**src/rtl/multicycle_control_fsm.sv**
```systemverilog
// Main control sequencer for the multicycle RV32 subset core
// (add, and, sll, ori, lb, sb, beq, bne).
// Each instruction steps through the FETCH, DECODE, EXECUTE, MEMORY and
// WRITEBACK phases. How many phases it visits, and for how long, depends
// on its opcode.
//
// Optional build macro: CTRL_PERF_COUNT_EN adds the 'retired' counter of
// legal instructions completed.
//
// Ports:
//   clock, reset      clock and synchronous active-high reset
//   run               start/continue execution; sampled at instruction boundaries
//   opcode, funct3    fields from the instruction register
//   zero              ALU zero flag, used by branches in EXECUTE
//   aluOp, aluSrcB    ALU control to alu_control and the operand-B mux
//   irWrite, pcWrite  IR load and PC+4 update (final FETCH cycle)
//   pcBranch          PC <= branch target
//   memRead, memWrite data memory strobes
//   regWrite, memToReg register file write and writeback source
//   phase             0 IDLE, 1 FETCH, 2 DECODE, 3 EXECUTE, 4 MEMORY, 5 WRITEBACK
//   illegal           one-cycle pulse in DECODE for an unsupported opcode
//   retired           (CTRL_PERF_COUNT_EN only) retired-instruction count
module multicycle_control_fsm #(
  parameter int unsigned FETCH_WAIT = 1,
  parameter int unsigned MEM_WAIT   = 1
) (
  input  logic        clock,
  input  logic        reset,
  input  logic        run,
  input  logic [6:0]  opcode,
  input  logic [2:0]  funct3,
  input  logic        zero,
  output logic [1:0]  aluOp,
  output logic        aluSrcB,
  output logic        irWrite,
  output logic        pcWrite,
  output logic        pcBranch,
  output logic        memRead,
  output logic        memWrite,
  output logic        regWrite,
  output logic        memToReg,
  output logic [2:0]  phase,
  output logic        illegal
`ifdef CTRL_PERF_COUNT_EN
  ,
  output logic [31:0] retired
`endif
);

  localparam int unsigned CNT_W = 3;

  localparam logic [6:0] OP_RTYPE  = 7'b0110011;
  localparam logic [6:0] OP_ORI    = 7'b0010011;
  localparam logic [6:0] OP_LB     = 7'b0000011;
  localparam logic [6:0] OP_SB     = 7'b0100011;
  localparam logic [6:0] OP_BRANCH = 7'b1100011;

  typedef enum logic [2:0] {
    S_IDLE      = 3'd0,
    S_FETCH     = 3'd1,
    S_DECODE    = 3'd2,
    S_EXECUTE   = 3'd3,
    S_MEMORY    = 3'd4,
    S_WRITEBACK = 3'd5
  } state_e;

  state_e             state_q, state_d;
  logic [CNT_W-1:0]   cnt_q, cnt_d;
  logic [6:0]         op_q, op_d;
  logic [2:0]         f3_q, f3_d;

  logic   fetch_last, mem_last, dec_legal;
  logic   is_rtype, is_ori, is_lb, is_sb, is_branch;
  state_e boundary_c;

  assign fetch_last = (cnt_q == CNT_W'(FETCH_WAIT - 1));
  assign mem_last   = (cnt_q == CNT_W'(MEM_WAIT - 1));

  // Class of the latched instruction (valid from EXECUTE onwards)
  assign is_rtype  = (op_q == OP_RTYPE);
  assign is_ori    = (op_q == OP_ORI);
  assign is_lb     = (op_q == OP_LB);
  assign is_sb     = (op_q == OP_SB);
  assign is_branch = (op_q == OP_BRANCH);

  // Legality is judged on the live IR contents during DECODE
  assign dec_legal = (opcode == OP_RTYPE) || (opcode == OP_ORI) || (opcode == OP_LB) ||
                     (opcode == OP_SB) || (opcode == OP_BRANCH);

  // Where an instruction goes once it is finished
  assign boundary_c = run ? S_FETCH : S_IDLE;

  // State, wait counter and latched instruction fields
  always_ff @(posedge clock) begin
    if (reset) begin
      state_q <= S_IDLE;
      cnt_q   <= '0;
      op_q    <= '0;
      f3_q    <= '0;
    end else begin
      state_q <= state_d;
      cnt_q   <= cnt_d;
      op_q    <= op_d;
      f3_q    <= f3_d;
    end
  end

  // Next state and Moore outputs; the counter defaults to zero so every
  // state entry starts from a cleared count
  always_comb begin
    state_d  = state_q;
    cnt_d    = '0;
    op_d     = op_q;
    f3_d     = f3_q;
    aluOp    = 2'b00;
    aluSrcB  = 1'b0;
    irWrite  = 1'b0;
    pcWrite  = 1'b0;
    pcBranch = 1'b0;
    memRead  = 1'b0;
    memWrite = 1'b0;
    regWrite = 1'b0;
    memToReg = 1'b0;
    illegal  = 1'b0;
    phase    = state_q;

    unique case (state_q)
      S_IDLE: begin
        if (run) state_d = S_FETCH;
      end
      S_FETCH: begin
        if (fetch_last) begin
          irWrite = 1'b1;
          pcWrite = 1'b1;
          state_d = S_DECODE;
        end else begin
          cnt_d = cnt_q + CNT_W'(1);
        end
      end
      S_DECODE: begin
        op_d = opcode;
        f3_d = funct3;
        if (dec_legal) begin
          state_d = S_EXECUTE;
        end else begin
          illegal = 1'b1;
          state_d = boundary_c;
        end
      end
      S_EXECUTE: begin
        if (is_rtype) begin
          aluOp   = 2'b10;
          state_d = S_WRITEBACK;
        end else if (is_ori) begin
          aluOp   = 2'b10;
          aluSrcB = 1'b1;
          state_d = S_WRITEBACK;
        end else if (is_lb || is_sb) begin
          aluSrcB = 1'b1;
          state_d = S_MEMORY;
        end else if (is_branch) begin
          aluOp = 2'b01;
          if (f3_q == 3'b000)      pcBranch = zero;
          else if (f3_q == 3'b001) pcBranch = ~zero;
          state_d = boundary_c;
        end else begin
          state_d = boundary_c;
        end
      end
      S_MEMORY: begin
        // Address stays on the ALU (aluOp 00, immediate) for the whole access
        aluSrcB = 1'b1;
        memRead = is_lb;
        if (mem_last) begin
          memWrite = is_sb;
          state_d  = is_lb ? S_WRITEBACK : boundary_c;
        end else begin
          cnt_d = cnt_q + CNT_W'(1);
        end
      end
      S_WRITEBACK: begin
        regWrite = 1'b1;
        memToReg = is_lb;
        aluOp    = (is_rtype || is_ori) ? 2'b10 : 2'b00;
        aluSrcB  = is_ori || is_lb;
        state_d  = boundary_c;
      end
      default: state_d = S_IDLE;
    endcase

    // No architectural side effect may escape in a reset cycle
    if (reset) begin
      memWrite = 1'b0;
      regWrite = 1'b0;
    end
  end

`ifdef CTRL_PERF_COUNT_EN
  logic [31:0] retired_q, retired_d;
  logic        retire_c;

  // A legal instruction finishes on its last cycle
  assign retire_c = (state_q == S_WRITEBACK) ||
                    ((state_q == S_EXECUTE) && is_branch) ||
                    ((state_q == S_MEMORY) && is_sb && mem_last);

  always_comb retired_d = retired_q + 32'(retire_c);

  always_ff @(posedge clock) begin
    if (reset) retired_q <= '0;
    else       retired_q <= retired_d;
  end

  assign retired = retired_q;
`endif

endmodule
```
**config.mk**
```make
export PLATFORM = ihp-sg13g2
export DESIGN_NAME = multicycle_control_fsm
export DESIGN_NICKNAME = d
export VERILOG_FILES = /design/src/rtl/multicycle_control_fsm.sv
export SDC_FILE = /design/constraint.sdc
export NUM_CORES = 1
export LEC_CHECK = 0
export BUFFER_PORTS_ARGS = -buffer_cell sg13g2_buf_4
export CAP_MARGIN = 15
export CORE_MARGIN = 20
export CORE_UTILIZATION = 26
export CTS_BUF_LIST = sg13g2_buf_16
export DETAILED_ROUTE_END_ITERATION = 10
export PLACE_DENSITY = 0.55
export SKIP_LAST_GASP = 1
export SLEW_MARGIN = 40
export SYNTH_ARGS = -nofsm -noshare
export SYNTH_HDL_FRONTEND = slang
export SYNTH_SLANG_ARGS = --single-unit
```
**constraint.sdc**
```tcl
create_clock -name clock -period 2.9 [get_ports clock]
set_input_delay 0.29 -clock clock [delete_from_list [all_inputs] [get_ports clock]]
set_output_delay 0.29 -clock clock [all_outputs]
set_load 0.005 [all_outputs]
```
=== After elaboration in Yosys (flattened, before gate mapping) ===
Cells that the tools add are included.

* Add/sub/neg operators: 1
* Equality and inequality tests: 19
* Mux-type cells: 38
* Bitwise logic cells: 2
* Reductions and logical operators: 13

{| class="wikitable"
|+ Operators by type and width
! kind !! number
|-
| $eq A7 B6 Y1 const B || 4
|-
| $mux W1 || 24
|-
| $mux W3 || 7
|-
| $pmux W3 S6 || 1
|-
| $eq A7 B2 Y1 const B || 2
|-
| $eq A7 B5 Y1 const B || 2
|-
| $eq A7 B7 Y1 const B || 2
|-
| $logic_not A3 Y1 || 3
|-
| $mux W2 || 4
|-
| $logic_or A1 B1 Y1 || 7
|-
| $eq A3 B1 Y1 const B || 2
|-
| $eq A3 B2 Y1 const B || 2
|-
| $eq A3 B3 Y1 const B || 2
|-
| $ne A2 B2 Y1 const B || 3
|-
| $pmux W2 S2 || 1
|-
| $add A3 B1 Y3 const B || 1
|-
| $pmux W1 S3 || 1
|-
| $reduce_and A3 Y1 || 1
|-
| $reduce_or A3 Y1 || 1
|-
| $not A1 Y1 || 2
|-
| $reduce_or A2 Y1 || 1
|}

* Register bits after elaboration: 16
* Input bits: 14

=== Logic depth before layout (Yosys ltp) ===
Gate-level depths: netlist (run 1).

* Word-level depth: 8
* Gate-level depth with buffers: 6
* Mapped depth without buffers: 5

=== Worst setup path after synthesis (run 1) ===
OpenSTA, ideal clock, no wires.

* Kind: flip-flop to output port
* Start: register state_q[1] (netlist: phase[1])
* End: output pcBranch
* Arrival: 0.783 ns
* Required time: 2.610 ns
* Slack: 1.827 ns
* Stages on the path, launching flop included: 6
* Buffers on the path: 1
* Cells stage by stage: dfrbpq_1 -> buf_8 -> inv_1 -> nor3_1 -> and4_1 -> and2_1

* Cells in the longest elaborated chain, start to end: 2

{| class="wikitable"
|+ RTL lines
! what !! line !! RTL
|-
| from (decl) || 67 || <nowiki>state_e state_q, state_d;</nowiki>
|-
| from (signal assigned) || 101 || <nowiki>state_q <= state_d;</nowiki>
|-
| $eq A3 B2 Y1 || 127 || <nowiki>unique case (state_q)</nowiki>
|-
| $mux W1 || 127 ||
|-
| to (decl) || 37 || <nowiki>output logic pcBranch,</nowiki>
|}

Every way passes these cells.

=== Worst setup path after layout (run 1) ===
* Start: register state_q[2] (netlist: phase[2])
* End: output memWrite

* Cells in the longest elaborated chain, start to end: 3

{| class="wikitable"
|+ RTL lines
! what !! line !! RTL
|-
| $eq A3 B3 Y1 || 127 ||
|-
| $mux W1 || 127 ||
|-
| $mux W1 || 192 || <nowiki>if (reset) begin</nowiki>
|-
| to (decl) || 39 || <nowiki>output logic memWrite,</nowiki>
|}

Every way passes these cells.

==> results of run 1 <==
[worst max-delay path, delay by kind of cell (launching register included)]
family | cells | cell delay, ps
AND/OR/NAND/NOR | 3 | 490
buffers and inverters | 2 | 330
flip-flops | 1 | 230
[stage by stage]
stage	instances	hold slack (ps)
floorplan	136	272
global placement	163	288
detailed placement	163	291
CTS	168	296
global route	168	297
finish	168	293
[routing by layer]
metal   track usage  up-vias  share of wire
Metal5            0        -              0
Metal4            0        0          0.036
Metal3       0.0604       29           0.46
Metal2       0.0949      418           0.50
Metal1            -      507              -
[state kept, by name (all words and copies together) (netlist names)]
name,cells
op_q,7
cnt_q,3
f3_q,3
phase,3
[report_power, final]
group | switching, mW | internal [mW] | total [mW]
clock network | 0.0808 | 0.250 | 0.331
logic | 0.0671 | 0.0644 | 0.132
registers | 0.0153 | 0.328 | 0.343
total | 0.163 | 0.642 | 0.806
[how the worst max path moves through the flow]
stage / cells after the start / slack (ps) / end / from
after floorplan: 5 / 1830 / pcBranch / phase[1]
after global placement: 5 / 1590 / memWrite / phase[2]
after detailed placement: 5 / 1580 / pcBranch / phase[2]
after CTS: 5 / 1420 / memWrite / phase[2]
after global routing: 5 / 1330 / memRead / phase[2]
final: 5 / 1420 / memWrite / phase[2]
[final cells by class]
type | instances | area, sq um | area share
flip-flops and latches | 16 | 784 | 0.317
tie cells | 16 | 116 | 0.0469
multi-input cells | 95 | 894 | 0.361
inverters | 2 | 10.9 | 0.00440
repair buffers | 34 | 443 | 0.179
clock buffers | 5 | 227 | 0.0916
[cell families (layout without fill, tap and decap cells)]
kind of cell | Yosys count | count (layout) | share of synthesized area
other | 1 | 16 | 0.00409
AND/OR/NAND/NOR | 68 | 68 | 0.339
XOR/XNOR | 5 | 5 | 0.0409
buffers and inverters | 9 | 41 | 0.0501
AO/OA/AOI/OAI | 22 | 22 | 0.124
flip-flops | 16 | 16 | 0.442
[cell usage in the layout (no fill, tap or decap), drive strengths merged]
cell type / n
a21o: 1
a21oi: 14
a221oi: 3
and2: 2
and3: 1
and4: 2
buf: 39
dfrbpq: 16
inv: 2
nand2: 27
nand2b: 4
nand3: 3
nand3b: 1
nor2: 9
nor2b: 3
nor3: 7
nor4: 5
o21ai: 4
or2: 2
or3: 1
or4: 1
tiehi: 16
xnor2: 3
xor2: 2
==> reports/metrics.cfg, run 1 <==
[grt]
grtUsageTotal = 0.0378
grt_pass1_wl_microns = 6310
grt_max_degree = 9
grt_overflow_total = 0
antenna_found_initial = 0
grt_pass1_vias = 996

[power]
total_power_mw = 0.806
leakage_nw = 268
ir_drop_mv = 2.15
p_per_area_nw_per_um2 = 326

[outcome]
outcome = complete, no violations

[worst_setup_path]
cp_cell_sequence = buf_1 > nor2b_1 > nand2_1 > nor4_1 > buf_4
regToRegStartpoint = phase[2]
cp.required_ps = 2610
reg2reg_slack_ps = 1740
crit_slowest_cell = dfrbpq_1
r2r_end = op_q[6]
rr_worst_depth = 6
startpoint_type = register
cpPeakStageDelay_ps = 230
crit_arrival_ps = 1190
path_class = register to output pin
end_kind = output pin
worst-path-max-fanout = 7

[routing]
dr.pass1.iters = 4
drc = 0
wl_metal2_microns = 1930
wire_per_inst_microns = 22.9
ant_nets = 0
vias = 954
route.metal4.wl_microns = 138
vias_per_cell = 5.68
routed_wl_microns = 3850
wl_metal3_microns = 1780
first_iter_violations = 75

[timing]
setup_viol = 0
finalHoldViolations = 0
tightestPinTransition_ps = 391
clock_skew_ps = 2.04
timing.slew.headroom = 0.844
finalCritPeriodShare = 0.510
fmax_mhz = 676
drv_fanout = 0
finalSetupTns_ps = 0
rsz0062_at_grt = false
min_period_ps = 1480
drv_slew = 0
fin_ws_ps = 1420

[synthesis]
yosys-top-cells-area = dfrbpq_1, nand2_1, a21oi_1
synth_cells = 121
yosys_register_bits = 16
ys_types = 28
avgSynthCellArea_sq_um = 14.7
synth_top_area_frac = 0.442
synth_commonest_cells = nand2_1, dfrbpq_1, a21oi_1
yosysTopAreaCell = dfrbpq_1
ys_seq_area_frac = 0.442
yosysWarnings = 1
synth_flop_cell = dfrbpq_1
syn_area_sq_um = 1770
yosysMostFrequentCell = nand2_1

[floorplanning]
io_pins = 28
rows = 21
dieArea_sq_um = 15000
start_util = 0.272
dieWidth_microns = 123
die_y_microns = 123
nWellTaps = 0
core-area_sq_um = 6520

[finish]
syn2layout_area_growth_pct = 39.5
design_area_sq_um = 2470
fillCellCount = 422
drive_gt1_frac = 0.202
fin_util = 0.380
antenna_cells = 0
layout.nets = 184

[cts]
cts_resized = 0
insertion_delay_ps = 130
root_buffer = buf_16
cts_tree = done
ctsHoldBuffers = 0
cts.clk_slew.worst_paths_ps = 20
cts_buffers = 5
cts_buffer_depth = 2
htree_num_levels = 2
cts_setup_buffers = 0
clkSinkCount = 16

[min_path]
hold_end = op_q[1]
hp-class = register to register
worstHoldPathCells = 2
min_from = op_q[1]

[place]
place_area_sq_um = 2250
pre_cts_slack_ps = 1580
io_buffers = 27
dp_hpwl_microns = 3190
globalplace.congestion = 0.531

[flow_run]
cap_viol_max_count = 0

Power figures use the tool's default switching activity.
==> run 2: changes to the inputs <==
--- a/config.mk
+++ b/config.mk
@@ -11,7 +11,7 @@
 export CORE_UTILIZATION = 26
 export CTS_BUF_LIST = sg13g2_buf_16
 export DETAILED_ROUTE_END_ITERATION = 10
-export PLACE_DENSITY = 0.55
+export PLACE_DENSITY = 0.57
 export SKIP_LAST_GASP = 1
 export SLEW_MARGIN = 40
 export SYNTH_ARGS = -nofsm -noshare
==> constraint.sdc (replaced) <==
create_clock -name clock -period 1.2 [get_ports clock]
set_input_delay 0.12 -clock clock [delete_from_list [all_inputs] [get_ports clock]]
set_output_delay 0.12 -clock clock [all_outputs]
set_load 0.005 [all_outputs]
==> reports/metrics.cfg, run 2 (same netlist as run 1, synthesis figures left out) <==
[worst_setup_path]
worst-path-max-fanout = 4
crit_arrival_ps = 1010
end_kind = output pin
startpoint_type = register
path_class = register to output pin
cp.required_ps = 1080
regToRegStartpoint = phase[0]
reg2reg_slack_ps = 100
crit_path_start = op_q[3]

[finish]
antenna_cells = 0
fin_util = 0.395
regMostFlops = op_q
syn2layout_area_growth_pct = 45.2
multi_input_area_sq_um = 931
seqCellArea_sq_um = 786
fillCellCount = 424
drive_gt1_frac = 0.251
design_area_sq_um = 2580
layout.nets = 191
largest_register_ffs = 7
final_common_cell = buf_4
final_cell_mix = buf_4, nand2_1, tiehi, dfrbpq_1, a21oi_1

[cts]
cts_tree = done
htree_num_levels = 2
root_buffer = buf_16
ctsHoldBuffers = 0
cts_buffers = 5
cts.clk_slew.worst_paths_ps = 20
cts_buffer_depth = 2
clkSinkCount = 16
insertion_delay_ps = 130

[routing]
ant_nets = 0
drc = 0
vias = 983
route.metal4.wl_microns = 82
vias_per_cell = 5.62
routed_wl_microns = 4090
wl_metal2_microns = 2190
wire_per_inst_microns = 23.4
highest_layer = Metal5
wl_metal3_microns = 1810
first_iter_violations = 37
dr.pass1.iters = 4

[timing]
finalHoldViolations = 0
clock_skew_ps = 1.18
setup_viol = 0
timing.slew.headroom = 0.918
finalCritPeriodShare = 0.943
drv_fanout = 0
fmax_mhz = 883
rsz0062_at_grt = true
drv_slew = 0
tightestPinTransition_ps = 206
min_period_ps = 1130

[power]
p_per_area_nw_per_um2 = 768
p_comb_frac = 0.178
p_sw_mw = 0.406
leakage_nw = 261
ir_drop_mv = 3.29
power_frac_seq = 0.420
p_int_mw = 1.57
switching_share = 0.205
clkPwrFrac = 0.402

[floorplanning]
dieWidth_microns = 123
core-area_sq_um = 6520
io_pins = 28
rows = 21
start_util = 0.272
dieArea_sq_um = 15000
nWellTaps = 0
die_y_microns = 123

[grt]
grt_pass1_wl_microns = 6390
antenna_found_initial = 0
grt_overflow_total = 0
grt_pass1_vias = 958
grt_max_degree = 9
grtUsageTotal = 0.0383

[min_path]
hp-class = primary input to register
min_from = reset

[outcome]
outcome = complete, no violations

[flow_run]
cap_viol_max_count = 0

[place]
dp_hpwl_microns = 3330
place_area_sq_um = 2290
globalplace.congestion = 0.508
io_buffers = 27

run 2: cell count changes in the layout (fill, tap and decap cells not counted), moves of 2 or more:
cell | before | now
buf_2 | 0 | 3
nor4_2 | 0 | 2
nor4_1 | 5 | 3
nand2_2 | 0 | 2
buf_1 | 7 | 10
nand2_1 | 27 | 25
run 2: worst paths after layout:
check,to,depth (start not counted)
worst max-delay path,aluSrcB,7
worst min-delay path,phase[0],2
worst max register to register,phase[0],5
worst min register to register,op_q[3],2
run 2: power groups by stage:
stage	clock (mW)	sequential [mW]	combinational [mW]
floorplan	0	0.815	0.210
global placement	0	0.829	0.336
detailed placement	0	0.831	0.339
CTS	0.808	0.826	0.341
global route	0.828	0.837	0.389
finish	0.796	0.830	0.352
run 2: repair_timing:
action	in CTS	in global routing
pin swaps	0	2
setup buffers	0	2
resized for setup	1	7
setup endpoints to repair	1	7
run 2: stage by stage:
stage / TNS, ps / cells / power [mW] / setup slack, ps / hold slack (ps)
2_1_floorplan: 0 / 136 / 1.03 / 255 / 173
3_3_place_gp: 0 / 168 / 1.16 / 142 / 289
3_5_place_dp: 0 / 168 / 1.17 / 90.9 / 291
4_1_cts: 0 / 173 / 1.98 / 10.1 / 152
5_1_grt: -11.2 / 175 / 2.05 / -7.12 / 157
6_report: 0 / 175 / 1.98 / 67.9 / 156
run 2: worst max-delay path: stages (launching register included):
cell	delay, ps
dfrbpq_1	170
or2_1	130
nor3_2	110
buf_2	130
nor2b_1	100
o21ai_1	70
o21ai_1	60
buf_4	120
run 2: final cells by class:
class,instances,share of cell area
clock buffer,5,0.0880
inverter,2,0.00423
multi-input combinational,95,0.361
sequential,16,0.305
tie,16,0.0451
timing repair buffer,41,0.196
run 2: routing by layer:
layer / vias up / GRT usage
Metal5: - / 0
Metal4: 2 / 0.000927
Metal3: 23 / 0.0591
Metal2: 433 / 0.0983
Metal1: 525 / -
